--- src/rtl/w5300_pkg.sv ---
// -----------------------------------------------------------------------------
// w5300_pkg
// Shared definitions for the W5300 register-access sequencer: LUT entry layout
// {op, addr[9:0], value[15:0]}, op encodings, phase-counter width, the
// sequencer state encoding, and field-extraction helpers for LUT entries.
// -----------------------------------------------------------------------------
package w5300_pkg;

   localparam int LUT_W    = 27;
   localparam int OP_BIT   = 26;
   localparam int ADDR_HI  = 25;
   localparam int ADDR_LO  = 16;
   localparam int VALUE_HI = 15;
   localparam int VALUE_LO = 0;
   localparam int ADDR_W   = 10;
   localparam int DATA_W   = 16;

   // Width of the shared phase down-counter; phases up to 256 clocks.
   localparam int CNT_W    = 8;

   localparam logic OP_READ  = 1'b1;
   localparam logic OP_WRITE = 1'b0;

   typedef enum logic [2:0] {
      ST_IDLE    = 3'd0,
      ST_LATCH   = 3'd1,
      ST_SETUP   = 3'd2,
      ST_STROBE  = 3'd3,
      ST_RECOVER = 3'd4,
      ST_FINISH  = 3'd5
   } seq_state_t;

   function automatic logic lut_op(input logic [LUT_W-1:0] entry);
      return entry[OP_BIT];
   endfunction

   function automatic logic [ADDR_W-1:0] lut_addr(input logic [LUT_W-1:0] entry);
      return entry[ADDR_HI:ADDR_LO];
   endfunction

   function automatic logic [DATA_W-1:0] lut_value(input logic [LUT_W-1:0] entry);
      return entry[VALUE_HI:VALUE_LO];
   endfunction

endpackage

--- src/rtl/w5300_lut_sequencer_if.sv ---
// -----------------------------------------------------------------------------
// w5300_lut_sequencer_if
// W5300 parallel host-bus pins as seen from the core side (tristate pads live
// above this level).
//   w_addr  ADDR[9:0]           w_dout  write data to pad
//   w_din   read data from pad  w_doe   pad output enable
//   w_cs_n  chip select (low)   w_rd_n / w_wr_n  strobes (low)
// master: the sequencer; slave: the device / pad side.
// -----------------------------------------------------------------------------
interface w5300_lut_sequencer_if;
   import w5300_pkg::*;

   logic [ADDR_W-1:0] w_addr;
   logic [DATA_W-1:0] w_dout;
   logic [DATA_W-1:0] w_din;
   logic              w_doe;
   logic              w_cs_n;
   logic              w_rd_n;
   logic              w_wr_n;

   modport master (
      output w_addr, w_dout, w_doe, w_cs_n, w_rd_n, w_wr_n,
      input  w_din
   );

   modport slave (
      input  w_addr, w_dout, w_doe, w_cs_n, w_rd_n, w_wr_n,
      output w_din
   );

endinterface

--- src/rtl/w5300_bus_timer.sv ---
// -----------------------------------------------------------------------------
// w5300_bus_timer
// Down-counter shared by the SETUP / STROBE / RECOVER phases. Loading N-1
// makes zero rise after N clocks in the phase.
//   clk, rst_n  clock, asynchronous active-low reset
//   load        load load_val this clock (takes priority over counting)
//   load_val    reload value
//   zero        count has reached zero (holds there)
// -----------------------------------------------------------------------------
module w5300_bus_timer
   import w5300_pkg::*;
(
   input  logic             clk,
   input  logic             rst_n,
   input  logic             load,
   input  logic [CNT_W-1:0] load_val,
   output logic             zero
);

   logic [CNT_W-1:0] cnt;

   always_ff @(posedge clk or negedge rst_n) begin
      if (!rst_n) begin
         cnt <= '0;
      end else if (load) begin
         cnt <= load_val;
      end else if (cnt != '0) begin
         cnt <= cnt - CNT_W'(1);
      end
   end

   assign zero = (cnt == '0);

endmodule

--- src/rtl/w5300_lut_sequencer.sv ---
// -----------------------------------------------------------------------------
// w5300_lut_sequencer
// Walks LUT entries 0..last_index and turns each {op, addr, value} entry into
// one timed W5300 bus cycle: LATCH, SETUP, STROBE, RECOVER. Read results are
// reported upstream with a one-cycle rd_valid pulse.
//   clk, rst_n   clock, asynchronous active-low reset
//   start        begin a sequence (ignored while busy)
//   last_index   final entry, captured on accepted start
//   abort        stop after the access in flight completes
//   lut_index    LUT address; lut_data returns the entry in the same cycle
//   busy/done/aborted  sequence status; done pulses once per sequence
//   rd_valid/rd_addr/rd_data  captured read result
//   bus          W5300 pin bundle (master side)
// -----------------------------------------------------------------------------
module w5300_lut_sequencer
   import w5300_pkg::*;
#(
   parameter int INDEX_W        = 6,
   parameter int SETUP_CYCLES   = 1,
   parameter int STROBE_CYCLES  = 7,
   parameter int RECOVER_CYCLES = 2
) (
   input  logic                  clk,
   input  logic                  rst_n,
   input  logic                  start,
   input  logic [INDEX_W-1:0]    last_index,
   input  logic                  abort,
   output logic [INDEX_W-1:0]    lut_index,
   input  logic [LUT_W-1:0]      lut_data,
   output logic                  busy,
   output logic                  done,
   output logic                  aborted,
   output logic                  rd_valid,
   output logic [ADDR_W-1:0]     rd_addr,
   output logic [DATA_W-1:0]     rd_data,
   w5300_lut_sequencer_if.master bus
);

   localparam logic [CNT_W-1:0] SETUP_LD   = CNT_W'(SETUP_CYCLES - 1);
   localparam logic [CNT_W-1:0] STROBE_LD  = CNT_W'(STROBE_CYCLES - 1);
   localparam logic [CNT_W-1:0] RECOVER_LD = CNT_W'(RECOVER_CYCLES - 1);

   seq_state_t         state;
   logic [INDEX_W-1:0] last_q;
   logic               op_q;
   logic               abort_seen;

   logic               tmr_load;
   logic [CNT_W-1:0]   tmr_val;
   logic               tmr_zero;

   w5300_bus_timer u_timer (
      .clk      (clk),
      .rst_n    (rst_n),
      .load     (tmr_load),
      .load_val (tmr_val),
      .zero     (tmr_zero)
   );

   // The timer is reloaded in the last clock of the preceding phase so its
   // count lines up with the first clock of the next phase.
   always_comb begin
      tmr_load = 1'b0;
      tmr_val  = '0;
      case (state)
         ST_LATCH: begin
            tmr_load = 1'b1;
            tmr_val  = SETUP_LD;
         end
         ST_SETUP: begin
            tmr_load = tmr_zero;
            tmr_val  = STROBE_LD;
         end
         ST_STROBE: begin
            tmr_load = tmr_zero;
            tmr_val  = RECOVER_LD;
         end
         default: begin
            tmr_load = 1'b0;
            tmr_val  = '0;
         end
      endcase
   end

   always_ff @(posedge clk or negedge rst_n) begin
      if (!rst_n) begin
         state       <= ST_IDLE;
         last_q      <= '0;
         op_q        <= OP_WRITE;
         abort_seen  <= 1'b0;
         lut_index   <= '0;
         busy        <= 1'b0;
         done        <= 1'b0;
         aborted     <= 1'b0;
         rd_valid    <= 1'b0;
         rd_addr     <= '0;
         rd_data     <= '0;
         bus.w_addr  <= '0;
         bus.w_dout  <= '0;
         bus.w_doe   <= 1'b0;
         bus.w_cs_n  <= 1'b1;
         bus.w_rd_n  <= 1'b1;
         bus.w_wr_n  <= 1'b1;
      end else begin
         done     <= 1'b0;
         rd_valid <= 1'b0;

         // Abort is remembered for the rest of the sequence; it only takes
         // effect at an access boundary so a strobe is never cut short.
         if (state != ST_IDLE && abort) begin
            abort_seen <= 1'b1;
         end

         case (state)
            ST_IDLE: begin
               if (start) begin
                  lut_index <= '0;
                  last_q    <= last_index;
                  busy      <= 1'b1;
                  state     <= ST_LATCH;
               end
            end

            ST_LATCH: begin
               op_q       <= lut_op(lut_data);
               bus.w_addr <= lut_addr(lut_data);
               bus.w_dout <= lut_value(lut_data);
               bus.w_doe  <= (lut_op(lut_data) == OP_WRITE);
               bus.w_cs_n <= 1'b0;
               state      <= ST_SETUP;
            end

            ST_SETUP: begin
               if (tmr_zero) begin
                  bus.w_rd_n <= (op_q != OP_READ);
                  bus.w_wr_n <= (op_q != OP_WRITE);
                  state      <= ST_STROBE;
               end
            end

            ST_STROBE: begin
               if (tmr_zero) begin
                  // Sample on the same edge the strobe rises: the pad data
                  // is still driven by the device through the strobe.
                  bus.w_rd_n <= 1'b1;
                  bus.w_wr_n <= 1'b1;
                  if (op_q == OP_READ) begin
                     rd_valid <= 1'b1;
                     rd_addr  <= bus.w_addr;
                     rd_data  <= bus.w_din;
                  end
                  state <= ST_RECOVER;
               end
            end

            ST_RECOVER: begin
               // Address and write data stay put; only cs_n and the pad
               // enable drop, one clock after the strobe rise.
               bus.w_cs_n <= 1'b1;
               bus.w_doe  <= 1'b0;
               if (tmr_zero) begin
                  if (abort_seen || abort || lut_index == last_q) begin
                     done    <= 1'b1;
                     aborted <= abort_seen || abort;
                     state   <= ST_FINISH;
                  end else begin
                     lut_index <= lut_index + INDEX_W'(1);
                     state     <= ST_LATCH;
                  end
               end
            end

            ST_FINISH: begin
               busy       <= 1'b0;
               abort_seen <= 1'b0;
               state      <= ST_IDLE;
            end

            default: begin
               state <= ST_IDLE;
            end
         endcase
      end
   end

endmodule
--- src/flat_wrapper.sv ---
// flat-port wrapper written by rule: the top's interface ports become plain ports
module w5300_lut_sequencer_flat import w5300_pkg::*;
#(
   parameter int INDEX_W        = 6,
   parameter int SETUP_CYCLES   = 1,
   parameter int STROBE_CYCLES  = 7,
   parameter int RECOVER_CYCLES = 2
)
  (clk, rst_n, start, last_index, abort, lut_index, lut_data, busy, done, aborted, rd_valid, rd_addr, rd_data, bus_w_addr, bus_w_dout, bus_w_doe, bus_w_cs_n, bus_w_rd_n, bus_w_wr_n, bus_w_din);
  w5300_lut_sequencer_if bus_i ();
  input  logic clk;
  input  logic rst_n;
  input  logic start;
  input  logic [INDEX_W-1:0] last_index;
  input  logic abort;
  output logic [INDEX_W-1:0] lut_index;
  input  logic [LUT_W-1:0] lut_data;
  output logic busy;
  output logic done;
  output logic aborted;
  output logic rd_valid;
  output logic [ADDR_W-1:0] rd_addr;
  output logic [DATA_W-1:0] rd_data;
  output wire logic [$bits(bus_i.w_addr)-1:0] bus_w_addr;
  output wire logic [$bits(bus_i.w_dout)-1:0] bus_w_dout;
  output wire logic [$bits(bus_i.w_doe)-1:0] bus_w_doe;
  output wire logic [$bits(bus_i.w_cs_n)-1:0] bus_w_cs_n;
  output wire logic [$bits(bus_i.w_rd_n)-1:0] bus_w_rd_n;
  output wire logic [$bits(bus_i.w_wr_n)-1:0] bus_w_wr_n;
  input wire logic [$bits(bus_i.w_din)-1:0] bus_w_din;
  assign bus_w_addr = bus_i.w_addr;
  assign bus_w_dout = bus_i.w_dout;
  assign bus_w_doe = bus_i.w_doe;
  assign bus_w_cs_n = bus_i.w_cs_n;
  assign bus_w_rd_n = bus_i.w_rd_n;
  assign bus_w_wr_n = bus_i.w_wr_n;
  assign bus_i.w_din = bus_w_din;
  w5300_lut_sequencer #(.INDEX_W(INDEX_W), .SETUP_CYCLES(SETUP_CYCLES), .STROBE_CYCLES(STROBE_CYCLES), .RECOVER_CYCLES(RECOVER_CYCLES)) u_core (.clk(clk), .rst_n(rst_n), .start(start), .last_index(last_index), .abort(abort), .lut_index(lut_index), .lut_data(lut_data), .busy(busy), .done(done), .aborted(aborted), .rd_valid(rd_valid), .rd_addr(rd_addr), .rd_data(rd_data), .bus(bus_i));
endmodule
--- config.mk ---
export PLATFORM = asap7
export DESIGN_NAME = w5300_lut_sequencer_flat
export DESIGN_NICKNAME = d
export VERILOG_FILES = /design/src/rtl/w5300_pkg.sv /design/src/rtl/w5300_lut_sequencer_if.sv /design/src/rtl/w5300_bus_timer.sv /design/src/rtl/w5300_lut_sequencer.sv /design/src/flat_wrapper.sv
export SDC_FILE = /design/constraint.sdc
export NUM_CORES = 1
export LEC_CHECK = 0
export BUFFER_PORTS_ARGS = -buffer_cell BUFx3_ASAP7_75t_R
export CELL_PAD_IN_SITES_DETAIL_PLACEMENT = 0
export CELL_PAD_IN_SITES_GLOBAL_PLACEMENT = 1
export CORE_MARGIN = 0.5
export CORE_UTILIZATION = 40
export CORNER = TC
export CTS_BUF_LIST = BUFx2_ASAP7_75t_R BUFx4_ASAP7_75t_R BUFx8_ASAP7_75t_R
export CTS_CLUSTER_DIAMETER = 5
export DETAILED_ROUTE_END_ITERATION = 6
export MAX_ROUTING_LAYER = M5
export PLACE_DENSITY = 0.88
export REMOVE_ABC_BUFFERS = 1
export SYNTH_ARGS = -nofsm -noshare
export SYNTH_HDL_FRONTEND = slang
export SYNTH_SLANG_ARGS = --single-unit
--- constraint.sdc ---
# times in ps, capacitances in fF
create_clock -name clk -period 570 [get_ports clk]
set_input_delay 28.5 -clock clk [delete_from_list [all_inputs] [get_ports clk]]
set_output_delay 28.5 -clock clk [all_outputs]
set_load 0.5 [all_outputs]
== Word-level counts from Yosys, hierarchy flattened ==
Index checks and enable logic that the tools add are counted.

* Bits in registers: 85
* Input port bits: 53
* Output and inout port bits: 66
* Word-level logic and storage cells: 85

* Add/subtract/negate cells: 2
* Eq/ne operators: 11
* Mux-type cells: 31
* Bitwise logic cells: 2
* Reduce and logical (&&, ||, !) cells: 21

{| class="wikitable"
|+ Operator list
! operator !! number
|-
| $mux W6 || 3
|-
| $mux W8 || 2
|-
| $mux W3 || 5
|-
| $pmux W3 S5 || 1
|-
| $mux W1 || 12
|-
| $pmux W1 S2 || 6
|-
| $pmux W6 S2 || 1
|-
| $reduce_bool A2 Y1 || 6
|-
| $ne A2 B2 Y1 const B || 5
|-
| $reduce_and A3 Y1 || 3
|-
| $logic_not A8 Y1 || 1
|-
| $reduce_and A4 Y1 || 2
|-
| $reduce_bool A8 Y1 || 1
|-
| $sub A8 B1 Y8 const B || 1
|-
| $add A6 B1 Y6 const B || 1
|-
| $eq A3 B2 Y1 const B || 2
|-
| $eq A3 B3 Y1 const B || 2
|-
| $eq A6 B6 Y1 || 1
|-
| $pmux W3 S2 || 1
|-
| $reduce_and A2 Y1 || 2
|-
| $eq A3 B1 Y1 const B || 1
|-
| $logic_not A3 Y1 || 1
|-
| $reduce_bool A3 Y1 || 1
|-
| $logic_or A1 B1 Y1 || 2
|-
| other kinds (3) || 4
|}

== Longest topological paths before layout ==
Gate-level depths: netlist of the first run.

* Word-level depth: 5
* Gate-level depth with buffers: 8
* Depth with buffers taken out: 6

== Hierarchy ==
A second synthesis of the first run with hierarchy kept.

* Cell total of the unflattened synthesis: 411
* Area, all modules: 60.332 µm²

{| class="wikitable"
|+ By module, submodules not included
! module !! times used !! cells an instance !! area each (µm²) !! seq. area each (µm²)
|-
| w5300_lut_sequencer || 1 || 367 || 53.100 || 29.189
|-
| w5300_bus_timer || 1 || 44 || 7.232 || 3.033
|}

== Worst setup path before layout of the first run ==
Ideal clock, no wire load.

* Path kind: reg2reg
* Start: register u_core.u_timer.cnt[3]
* End: register u_core.lut_index[2]
* Setup time: 18.5 ps
* Arrival: 250.4 ps
* Data required time: 551.5 ps
* Setup slack: 301.2 ps
* Cell stages (with the launch flop): 6
* Buffers on the path: 0
* Clock period less this slack: 268.8 ps
* Cell sequence: DFFASRHQNx1 > AND5x2 > AND4x2 > OR2x6 > AND5x2 > OR3x2

* Cells in the longest elaborated chain, start to end: 3

{| class="wikitable"
|+ RTL lines
! item !! line !! source
|-
| start: declaration || w5300_bus_timer.sv:20 || <nowiki>logic [CNT_W-1:0] cnt;</nowiki>
|-
| start signal: assignment || w5300_bus_timer.sv:26 || <nowiki>cnt <= load_val;</nowiki>
|-
| start signal: assignment || w5300_bus_timer.sv:28 || <nowiki>cnt <= cnt - CNT_W'(1);</nowiki>
|-
| $logic_not A8 Y1 || w5300_bus_timer.sv:32 || <nowiki>assign zero = (cnt == '0);</nowiki>
|-
| $ne A2 B2 Y1 (no line) || - ||
|-
| $reduce_and A4 Y1 (no line) || - ||
|-
| end signal: assignment || w5300_lut_sequencer.sv:167 || <nowiki>lut_index <= lut_index + INDEX_W'(1);</nowiki>
|-
| end: declaration || w5300_lut_sequencer.sv:28 || <nowiki>output logic [INDEX_W-1:0] lut_index,</nowiki>
|}

No other way between the ends.
A chain may end at the register's enable or synchronous reset.

== Worst setup path in the final report of the first run ==
* Start: register u_core.state[2]
* End: register u_core.u_timer.cnt[2]

* Cells in the longest elaborated chain, start to end: 4
* Elaborated cells between the ends (all ways): 8
* Classes of those cells: eq/ne (3); mux (3); reduce/logical (2)

{| class="wikitable"
|+ RTL lines
! item !! line !! source
|-
| start: declaration || w5300_lut_sequencer.sv:43 || <nowiki>seq_state_t state;</nowiki>
|-
| start signal: assignment || w5300_lut_sequencer.sv:87 || <nowiki>state <= ST_IDLE;</nowiki>
|-
| start signal: assignment || w5300_lut_sequencer.sv:120 || <nowiki>state <= ST_LATCH;</nowiki>
|-
| start signal: assignment || w5300_lut_sequencer.sv:130 || <nowiki>state <= ST_SETUP;</nowiki>
|-
| $eq A3 B2 Y1 || w5300_lut_sequencer.sv:65 || <nowiki>case (state)</nowiki>
|-
| $reduce_or A2 Y1 (no line) || - ||
|-
| $pmux W1 S2 || w5300_lut_sequencer.sv:65 ||
|-
| $mux W8 or $reduce_bool A2 Y1 (tied branches) || - ||
|}

Parallel ways exist; a longest one is shown, timed or not.

==> impl_metrics.tcl, run 1 <==
set metrics [dict create \
    status "completed" \
    clock_path_buffers 2 \
    worst_slew_pin_slew_ps 244 \
    die_h_um 13.2 \
    cpPeakStageDelay_ps 124 \
    numCtsBuffers 9 \
    intPower_mw 0.514 \
    postCtsHoldBufs 61 \
    finalHoldViolations 0 \
    cp.arrival_ps 432 \
    setup_tns_ps 0 \
    crit_chain "INVx1 > OR3x1 > AND3x1 > OA21x2" \
    yosysTopAreaCell "DFFASRHQNx1" \
    slew_headroom_pct 23.6 \
    track_usage_pct 10.7 \
    fp.dieArea_um2 175 \
    grt_pass1_vias 4451 \
    gp_congestion 0.591 \
    synth-main-ff-cell "DFFASRHQNx1" \
    drtIter0Drc 64 \
    root_buffer "BUFx4" \
    grt_max_degree 42 \
    first_pass_iters 3 \
    powerDensity_nw_per_um2 9340 \
    antennaDiodeCount 0 \
    cp-start-kind "flip-flop" \
    dpl_worst_slack_ps 187 \
    synthArstFlopShare_pct 100 \
    power.switching_mw 0.242 \
    cts_post_setup_buffers_inserted 0 \
    port_buffers 118 \
    ant_nets 0 \
    synthCells 406 \
    ys_warn_count 1 \
    finalCritPeriodShare_pct 67.6 \
    max_cap_viol_count 0 \
    worstHoldPathType "primary input to asynchronous set/reset pin" \
    cts_tree "done" \
    synth_seq_cells 85 \
    cts_resized 0 \
    crit_family "simple AND/OR/NAND/NOR gates" \
    p_leak_nw 60.0 \
    ys_seq_area_share_pct 53.8 \
    finClkSkew_ps 3.66 \
    crit_buf_inv 1 \
    synthTopCellsByArea "DFFASRHQNx1 54%, AO21x1 8.9%, AND2x2 5.8%" \
    syn_area_per_cell_um2 0.148 \
    fin_ws_ps 185 \
    clk_pin_slew_ps 24 \
    via_per_inst 5.89 \
    drive_gt1_share_pct 42.0 \
    path_max_fanout 35 \
    combinationalPowerShare_pct 44.5 \
    ir_worst_vdd_v 0.00187 \
    avgRoutedWirePerCell_um 1.50 \
    clock_sinks 85 \
    h-tree-depth 3 \
    hold-worst-slack_ps 4.68 \
    netlist_area_um2 59.9 \
    design.core.area_um2 148 \
    fin_total_pwr_mw 0.756 \
    vias 4450 \
    overflow 0 \
    grt_pass1_wl_um 1910 \
    min_period_ps 385 \
    clk_latency_ps 64 \
    die-width_um 13.2 \
    dp_hpwl_um 819 \
    slew_violations 0 \
    rsz0062_at_grt "false" \
    final_nets 714 \
    areaGrowthSynthToFinish_pct 35.1 \
    synthTopCellsByCount "85 x DFFASRHQNx1, 76 x INVx1, 61 x AO21x1" \
    cp_slowest_cell "OR3x1" \
    num_io_pins 119 \
    routed_wl_um 1140 \
    synth_top_area_share_pct 53.8 \
    setup_viol 0 \
    end_kind "flip-flop" \
    yosysMostFrequentCell "DFFASRHQNx1" \
    required_ps 617 \
    ys_types 34 \
    pwr-share-clk_pct 14.7 \
    row_count 45 \
    critPathKind "flip-flop to flip-flop" \
    netSwitchingFraction_pct 32.0 \
    max_freq_mhz 2600 \
    seq_power_share_pct 40.9 \
    start_util_pct 40.6 \
    startpoint "u_core.state[2]$_DFFE_PN0P_" \
    drc_errors 0 \
    r2r_start "u_core.state[2]$_DFFE_PN0P_" \
]
==> routing by layer <==
layer	global-route usage [%]	routed length (um)	vias to the layer above
M1	-	-	1712
M2	18.0	429	2422
M3	16.7	569	234
M4	2.19	76	82
M5	3.69	60	0
M6	-	0	0
M7	-	0	-
==> state kept, by name, indices dropped and copies added (netlist names) <==
| signal | cells |
|---|---|
| u_core.state | 3 |
| u_core.rd_valid | 1 |
| u_core.bus.w_doe | 1 |
| u_core.abort_seen | 1 |
| u_core.lut_index | 6 |
| u_core.bus.w_wr_n | 1 |
| u_core.op_q | 1 |
| u_core.bus.w_addr | 10 |
| u_core.aborted | 1 |
| u_core.rd_data | 16 |
| u_core.done | 1 |
| u_core.busy | 1 |
| u_core.bus.w_rd_n | 1 |
| u_core.rd_addr | 10 |
| u_core.last_q | 6 |
| u_core.bus.w_dout | 16 |
| u_core.bus.w_cs_n | 1 |
| u_core.u_timer.cnt | 8 |
==> path summary, 6_finish.rpt <==
kind	slack, ps	endpoint	cells past startpoint
worst max register to register	185	u_core.u_timer.cnt[2]$_DFFE_PN0P_	4
min in group clk	7	u_core.aborted$_DFFE_PN0P_	4
worst max-delay path	185	u_core.u_timer.cnt[2]$_DFFE_PN0P_	4
worst min register to register	56	u_core.bus.w_rd_n$_DFFE_PN1P_	1
worst min-delay path	5	u_core.abort_seen$_DFFE_PN0P_	3
max in group asynchronous	453	u_core.rd_data[6]$_DFFE_PN0P_	4
==> final cells by class <==
class / instances / area (um2)
tie cells: 85 / 3.72
multi-input cells: 223 / 22.3
flip-flops and latches: 85 / 32.2
well taps: 90 / 2.62
clock inverters: 3 / 0.204
inverters: 77 / 3.40
fillers: 733 / 66.7
repair buffers: 180 / 14.9
clock buffers: 13 / 1.62
==> cells by family after synthesis <==
| kind of cell | after synthesis | synth area share [%] |
|---|---|---|
| flops | 85 | 53.8 |
| simple gates | 117 | 18.7 |
| compound gates | 96 | 15.8 |
| xor+xnor | 10 | 2.68 |
| buf+inv | 97 | 8.93 |
| other cells | 1 | 0.0730 |
==> tightest hold or removal path: stages <==
cell	delay [ps]
BUFx2	13
BUFx2	16
BUFx3	41
==> power groups by stage <==
stage	clock network, mW	logic, mW	registers (mW)
floorplan	0	0.209	0.308
detailed placement	0	0.328	0.315
global placement	0	0.324	0.313
global route	0.119	0.353	0.313
finish	0.111	0.336	0.309
CTS	0.114	0.338	0.309
==> metrics by stage <==
| step | area (um2) | util [%] | std cells |
|---|---|---|---|
| 3_5_place_dp | 74.6 | 50.6 | 679 |
| 6_report | 80.9 | 54.8 | 756 |
| 4_1_cts | 80.9 | 54.8 | 756 |
| 3_3_place_gp | 74.6 | 50.6 | 679 |
| 5_1_grt | 80.9 | 54.8 | 756 |
| 2_1_floorplan | 61.6 | - | 470 |
==> placed cells by master, fill, tap and decap left out <==
cell type and count:
AOI211x1 4, NAND2x1 16, NOR2x2 1, BUFx2 61
XOR2x2 4, AOI22x1 2, XNOR2x2 6, BUFx3 119
AND3x2 1, AO32x1 2, INVx3 1, INVx4 1
OR2x2 3, OR2x6 1, AOI21x1 3, OR3x2 1
INVx1 76, BUFx4 9, AND2x2 40, OA21x2 18
DFFASRHQNx1 85, OAI21x1 3, NAND2x2 1, OAI22x1 1
AND4x1 1, TIEHIx1 85, OR4x1 1, AO21x1 61
NOR2x1 12, INVx2 2, AND3x1 25, AND5x2 3
BUFx8 4, AND4x2 2, OR3x1 8, OA211x2 2
AND5x1 1
(Power assumes the default switching activity.)
==> inputs of run 2 (changes only) <==
==> constraint.sdc (replaced) <==
# times in ps, capacitances in fF
create_clock -name clk -period 390 [get_ports clk]
set_input_delay 19.5 -clock clk [delete_from_list [all_inputs] [get_ports clk]]
set_output_delay 19.5 -clock clk [all_outputs]
set_load 0.5 [all_outputs]
==> run 2 against run 1 <==
Compared with the run above:
- register-to-register slack worse by 150 ps
- first-iteration DRC count rose by 3.1%
- via count rose by 2.2%
- largest cell class unchanged
- total power increased by 46%
- maximum frequency rose by 9.4%
- global-route usage grew 0.14 points
- sequential power rose by 45%
- count of clock-buffer cells in the layout is the same
- sequential share of layout area decreased by 0.68 points
- combinational power increased by 49%
- design area up 1.7%
- worst hold slack got worse by 1.7 ps
==> impl_metrics.tcl, run 2 (same netlist as run 1, synthesis figures left out) <==
set metrics [dict create \
    status "completed" \
    worstHoldPathType "primary input to asynchronous set/reset pin" \
    via_per_inst 5.88 \
    r2r_start "u_core.state[0]$_DFFE_PN0P_" \
    p_leak_nw 61.8 \
    die-width_um 13.2 \
    cp.arrival_ps 398 \
    min_period_ps 352 \
    overflow 0 \
    grt_pass1_vias 4450 \
    finalHoldViolations 0 \
    max_cap_viol_count 0 \
    drtIter0Drc 66 \
    end_kind "flip-flop" \
    root_buffer "BUFx4" \
    worst_slew_pin_slew_ps 154 \
    crit_buf_inv 2 \
    grt_pass1_wl_um 1910 \
    m4_length_um 95 \
    cts_tree "done" \
    numCtsBuffers 9 \
    numPlacedInstances 683 \
    cts_resized 0 \
    crit_family "simple AND/OR/NAND/NOR gates" \
    cpPeakStageDelay_ps 91 \
    required_ps 436 \
    h-tree-depth 3 \
    areaGrowthSynthToFinish_pct 37.4 \
    gp_congestion 0.574 \
    fp.dieArea_um2 175 \
    wl_m2_um 426 \
    design.core.area_um2 148 \
    die_h_um 13.2 \
    finalCritPeriodShare_pct 90.3 \
    cp_slowest_cell "DFFASRHQNx1" \
    first_pass_iters 2 \
    m3_length_um 596 \
    crit_chain "INVx1 > AND5x2 > NAND2x2 > INVx3 > OA21x2" \
    path_max_fanout 21 \
    slew_headroom_pct 51.8 \
    clk_latency_ps 64 \
    drc_errors 0 \
    routed_wl_um 1180 \
    antennaDiodeCount 0 \
    hold-worst-slack_ps 3.01 \
    r2r_slack_ps 38 \
    num_io_pins 119 \
    grt_max_degree 46 \
    rr_endpoint "u_core.rd_addr[6]$_DFFE_PN0P_" \
    slew_violations 0 \
    port_buffers 118 \
    powerDensity_nw_per_um2 13400 \
    drive_gt1_share_pct 43.6 \
    cts_post_setup_buffers_inserted 0 \
    cp.depth 5 \
    critPathKind "flip-flop to flip-flop" \
    start_util_pct 40.6 \
    layout_common_cells "121 x BUFx3, 85 x DFFASRHQNx1, 85 x TIEHIx1, 78 x BUFx2, 76 x INVx1" \
    instances_no_fill 774 \
    track_usage_pct 10.9 \
    setup_viol 0 \
    startpoint "u_core.state[0]$_DFFE_PN0P_" \
    mostFrequentLayoutCell "BUFx3" \
    clk_pin_slew_ps 23 \
    finClkSkew_ps 4.10 \
    ant_nets 0 \
    setup_tns_ps 0 \
    ir_worst_vdd_v 0.00261 \
    reg.largest.list "u_core.bus.w_dout (16), u_core.rd_data (16)" \
    avgRoutedWirePerCell_um 1.52 \
    row_count 45 \
    vias 4550 \
    final_nets 734 \
    rsz0062_at_grt "false" \
    max_freq_mhz 2840 \
    cp-start-kind "flip-flop" \
    dp_hpwl_um 840 \
    clock_path_buffers 2 \
    postCtsHoldBufs 71 \
    rr_worst_depth 5 \
    clock_sinks 85 \
    worstSetupEndpoint "u_core.rd_addr[6]$_DFFE_PN0P_" \
]
==> run 2: changes by cell type in the layout (fill, tap and decap cells not counted), moves of 2 or more <==
cell    delta
BUFx2     +17
BUFx3      +2
INVx2      -2
BUFx6f     +2
==> run 2: where the power goes <==
group          internal [mW]  switching [mW]
clock                 0.0707          0.0797
combinational          0.295           0.206
sequential             0.384          0.0659
total                  0.749           0.352
==> run 2: per-layer routing <==
metal  GRT usage, %  part of all wire, %  vias up
M4             2.35                  8.1       87
M1                -                    -     1750
M5             3.67                  5.0        0
M6                -                    0        0
M3             17.1                   51      287
M7                -                    0        -
M2             17.9                   36     2426
==> run 2: layout make-up <==
type / count / area, um2
well taps: 90 / 2.62
clock inverters: 1 / 0.0729
clock buffers: 13 / 1.52
multi-input cells: 223 / 22.3
flip-flops and latches: 85 / 32.2
inverters: 77 / 3.40
fillers: 770 / 65.3
repair buffers: 200 / 16.5
tie cells: 85 / 3.72
==> run 2: per-stage QoR <==
stage                     cell area [um2]  power (mW)  util (%)  worst slack [ps]
after floorplan                      61.6       0.757         -              55.2
after global placement               75.1       0.936      50.9              55.2
after detailed placement             75.1       0.943      50.9              47.0
after CTS                            81.9        1.11      55.5              42.7
after global routing                 82.3        1.14      55.8              27.9
final                                82.3        1.10      55.8              37.9
==> run 2: worst min-delay path by stage <==
stage               cells after the start  slack [ps]     startpoint                           endpoint
floorplan                               0          -7          rst_n      u_core.bus.w_cs_n$_DFFE_PN1P_
global placement                        2          32   lut_data[26]       u_core.bus.w_doe$_DFFE_PN0P_
detailed placement                      2          32   lut_data[26]       u_core.bus.w_doe$_DFFE_PN0P_
CTS                                     4         0.1  bus_w_din[15]     u_core.rd_data[15]$_DFFE_PN0P_
global route                            4         0.2  bus_w_din[13]     u_core.rd_data[13]$_DFFE_PN0P_
finish                                  3           3          rst_n  u_core.bus.w_dout[14]$_DFFE_PN0P_
==> run 2: worst min-delay path, delay by kind of cell <==
kind | cells | cell delay (ps)
buf+inv | 3 | 81
==> inputs of run 3 (changes only) <==
--- a/config.mk
+++ b/config.mk
@@ -5,6 +5,7 @@
 export SDC_FILE = /design/constraint.sdc
 export NUM_CORES = 1
 export LEC_CHECK = 0
+export ABC_AREA = 1
 export BUFFER_PORTS_ARGS = -buffer_cell BUFx3_ASAP7_75t_R
 export CELL_PAD_IN_SITES_DETAIL_PLACEMENT = 0
 export CELL_PAD_IN_SITES_GLOBAL_PLACEMENT = 1
==> run 3 against run 2 <==
Compared with the run above:
- design area is 4.7% higher
- via count is 0.99% higher
- combinational power is 35% higher
==> impl_metrics.tcl, run 3 <==
set metrics [dict create \
    rr_endpoint "u_core.rd_addr[9]$_DFFE_PN0P_" \
    port_buffers 118 \
    drtIter0Drc 74 \
    slew_headroom_pct 30.9 \
    grt_pass1_vias 4560 \
    rsz0062_at_grt "false" \
    clock_sinks 85 \
    hold-path-endpoint "u_core.bus.w_dout[11]$_DFFE_PN0P_" \
    clk_latency_ps 64 \
    row_count 45 \
    gp_congestion 0.604 \
    ys_warn_count 1 \
    ys_seq_area_share_pct 53.2 \
    num_io_pins 119 \
    rr_worst_depth 7 \
    netlist_area_um2 60.6 \
    cts_tree "done" \
    reg.largest.list "u_core.bus.w_dout (16), u_core.rd_data (16)" \
    grt_max_degree 56 \
    fin_ws_ps 70.8 \
    slew_violations 0 \
    grt_pass1_wl_um 1960 \
    finClkSkew_ps 4.51 \
    p_leak_nw 61.5 \
    final_nets 791 \
    grt_use_m3_pct 16.7 \
    yosysTopAreaCell "DFFASRHQNx1" \
    antennaDiodeCount 0 \
    crit_chain "NAND2x2 > NOR2x2 > NAND2x2 > NOR2x2 > AND2x4 > NOR2x1 > AO21x1" \
    grt_use_m2_pct 19.2 \
    clk_pin_slew_ps 27 \
    max_cap_viol_count 0 \
    layout_common_cells "118 x BUFx3, 117 x BUFx2, 88 x INVx1, 88 x NOR2x1" \
    cts_resized 0 \
    required_ps 437 \
    finalHoldViolations 0 \
    crit_family "simple AND/OR/NAND/NOR gates" \
    dpl_worst_slack_ps 77.9 \
    h-tree-depth 3 \
    nFillCells 741 \
    fp.dieArea_um2 177 \
    track_usage_pct 10.9 \
    ys_types 30 \
    hold_depth 4 \
    die_h_um 13.3 \
    cpPeakStageDelay_ps 75 \
    synthTopCellsByArea "DFFASRHQNx1 53%, NOR2x1 13%, AO21x1 6.6%" \
    r2r_slack_ps 71 \
    status "completed" \
    ant_nets 0 \
    drive_gt1_share_pct 41.0 \
    path_max_fanout 53 \
    overflow 0 \
    synthCells 420 \
    critPathKind "flip-flop to flip-flop" \
    utilization_pct 57.8 \
    cts_post_setup_buffers_inserted 0 \
    design.core.area_um2 149 \
    cp.arrival_ps 367 \
    synth_seq_cells 85 \
    routed_wl_um 1180 \
    vias 4595 \
    numCtsBuffers 9 \
    areaGrowthSynthToFinish_pct 42.1 \
    ir_worst_vdd_v 0.00353 \
    cp-start-kind "flip-flop" \
    setup_viol 0 \
    startpoint "u_core.u_timer.cnt[0]$_DFFE_PN0P_" \
    powerDensity_nw_per_um2 15200 \
    busiest_layer "M2" \
    mostFrequentLayoutCell "BUFx3" \
    die-width_um 13.3 \
    worst_slew_pin_slew_ps 221 \
    hold-worst-slack_ps 4.28 \
    syn_area_per_cell_um2 0.144 \
    synth_top_area_share_pct 53.2 \
    drc_errors 0 \
    dp_hpwl_um 807 \
    max_freq_mhz 3130 \
    via_per_inst 5.52 \
    finalCritPeriodShare_pct 81.8 \
    root_buffer "BUFx4" \
    crit_buf_inv 0 \
    cp_slowest_cell "DFFASRHQNx1" \
    worstHoldPathType "primary input to flip-flop" \
    avgRoutedWirePerCell_um 1.41 \
    postCtsHoldBufs 105 \
    synth-main-ff-cell "DFFASRHQNx1" \
    clock_path_buffers 2 \
    grt_use_m4_pct 2.40 \
    min_period_ps 319 \
    r2r_start "u_core.u_timer.cnt[0]$_DFFE_PN0P_" \
    first_pass_iters 3 \
    synthTopCellsByCount "88 x INVx1, 88 x NOR2x1, 85 x DFFASRHQNx1" \
    synthArstFlopShare_pct 100 \
    end_kind "flip-flop" \
    fin_total_pwr_mw 1.31 \
    min-delay-start "lut_data[11]" \
    start_util_pct 40.7 \
]
run 3: cell type report:
type                       count  area (um2)  area share (%)
timing repair buffer         235        19.0            22.1
sequential                    85        32.2            37.4
tie                           85        3.72            4.32
clock inverter                 5       0.627           0.728
clock buffer                  11        1.06            1.24
inverter                      89        3.92            4.55
multi-input combinational    233        23.0            26.7
tap                           90        2.62            3.05
run 3: how the worst max path moves through the flow:
stage / endpoint / slack, ps / cells after the start
floorplan: u_core.u_timer.cnt[2]$_DFFE_PN0P_ / -106 / 6
global placement: u_core.rd_data[2]$_DFFE_PN0P_ / 91 / 7
detailed placement: u_core.rd_addr[9]$_DFFE_PN0P_ / 78 / 7
CTS: u_core.rd_addr[9]$_DFFE_PN0P_ / 77 / 7
global route: u_core.rd_addr[5]$_DFFE_PN0P_ / 59 / 7
finish: u_core.rd_addr[9]$_DFFE_PN0P_ / 71 / 7
run 3: cells by family (layout without fill, tap and decap cells):
family / Yosys count / count (layout) / share of synthesized area [%]
other: 1 / 85 / 0.0722
buffers and inverters: 101 / 340 / 8.87
xor gates and xnor gates: 8 / 8 / 2.12
AOI/OAI and AO/OA: 95 / 95 / 15.5
DFF: 85 / 85 / 53.2
and+or+nand+nor: 130 / 130 / 20.3
run 3: layer usage:
| metal | routed length (um) | part of all wire (%) | vias to the layer above |
|---|---|---|---|
| M7 | 0 | 0 | - |
| M6 | 0 | 0 | 0 |
| M5 | 47 | 4.0 | 0 |
| M4 | 84 | 7.1 | 64 |
| M3 | 575 | 49 | 233 |
| M2 | 469 | 40 | 2469 |
| M1 | - | - | 1829 |
run 3: worst min-delay path, cell delays in order:
cell and delay (ps):
BUFx2 15, BUFx3 16, BUFx2 17, AO21x1 20
run 3: through the flow:
step	cell area (um2)	cells	TNS [ps]
6_report	86.2	833	0
5_1_grt	86.2	833	0
4_1_cts	85.4	823	0
3_5_place_dp	76.1	702	0
3_3_place_gp	76.1	702	0
2_1_floorplan	62.8	492	-917
run 3: power by group:
part,internal [mW],leakage [nW],switching (mW)
clock,0.0526,1.69,0.0899
combinational,0.367,45.9,0.309
sequential,0.397,13.9,0.0961
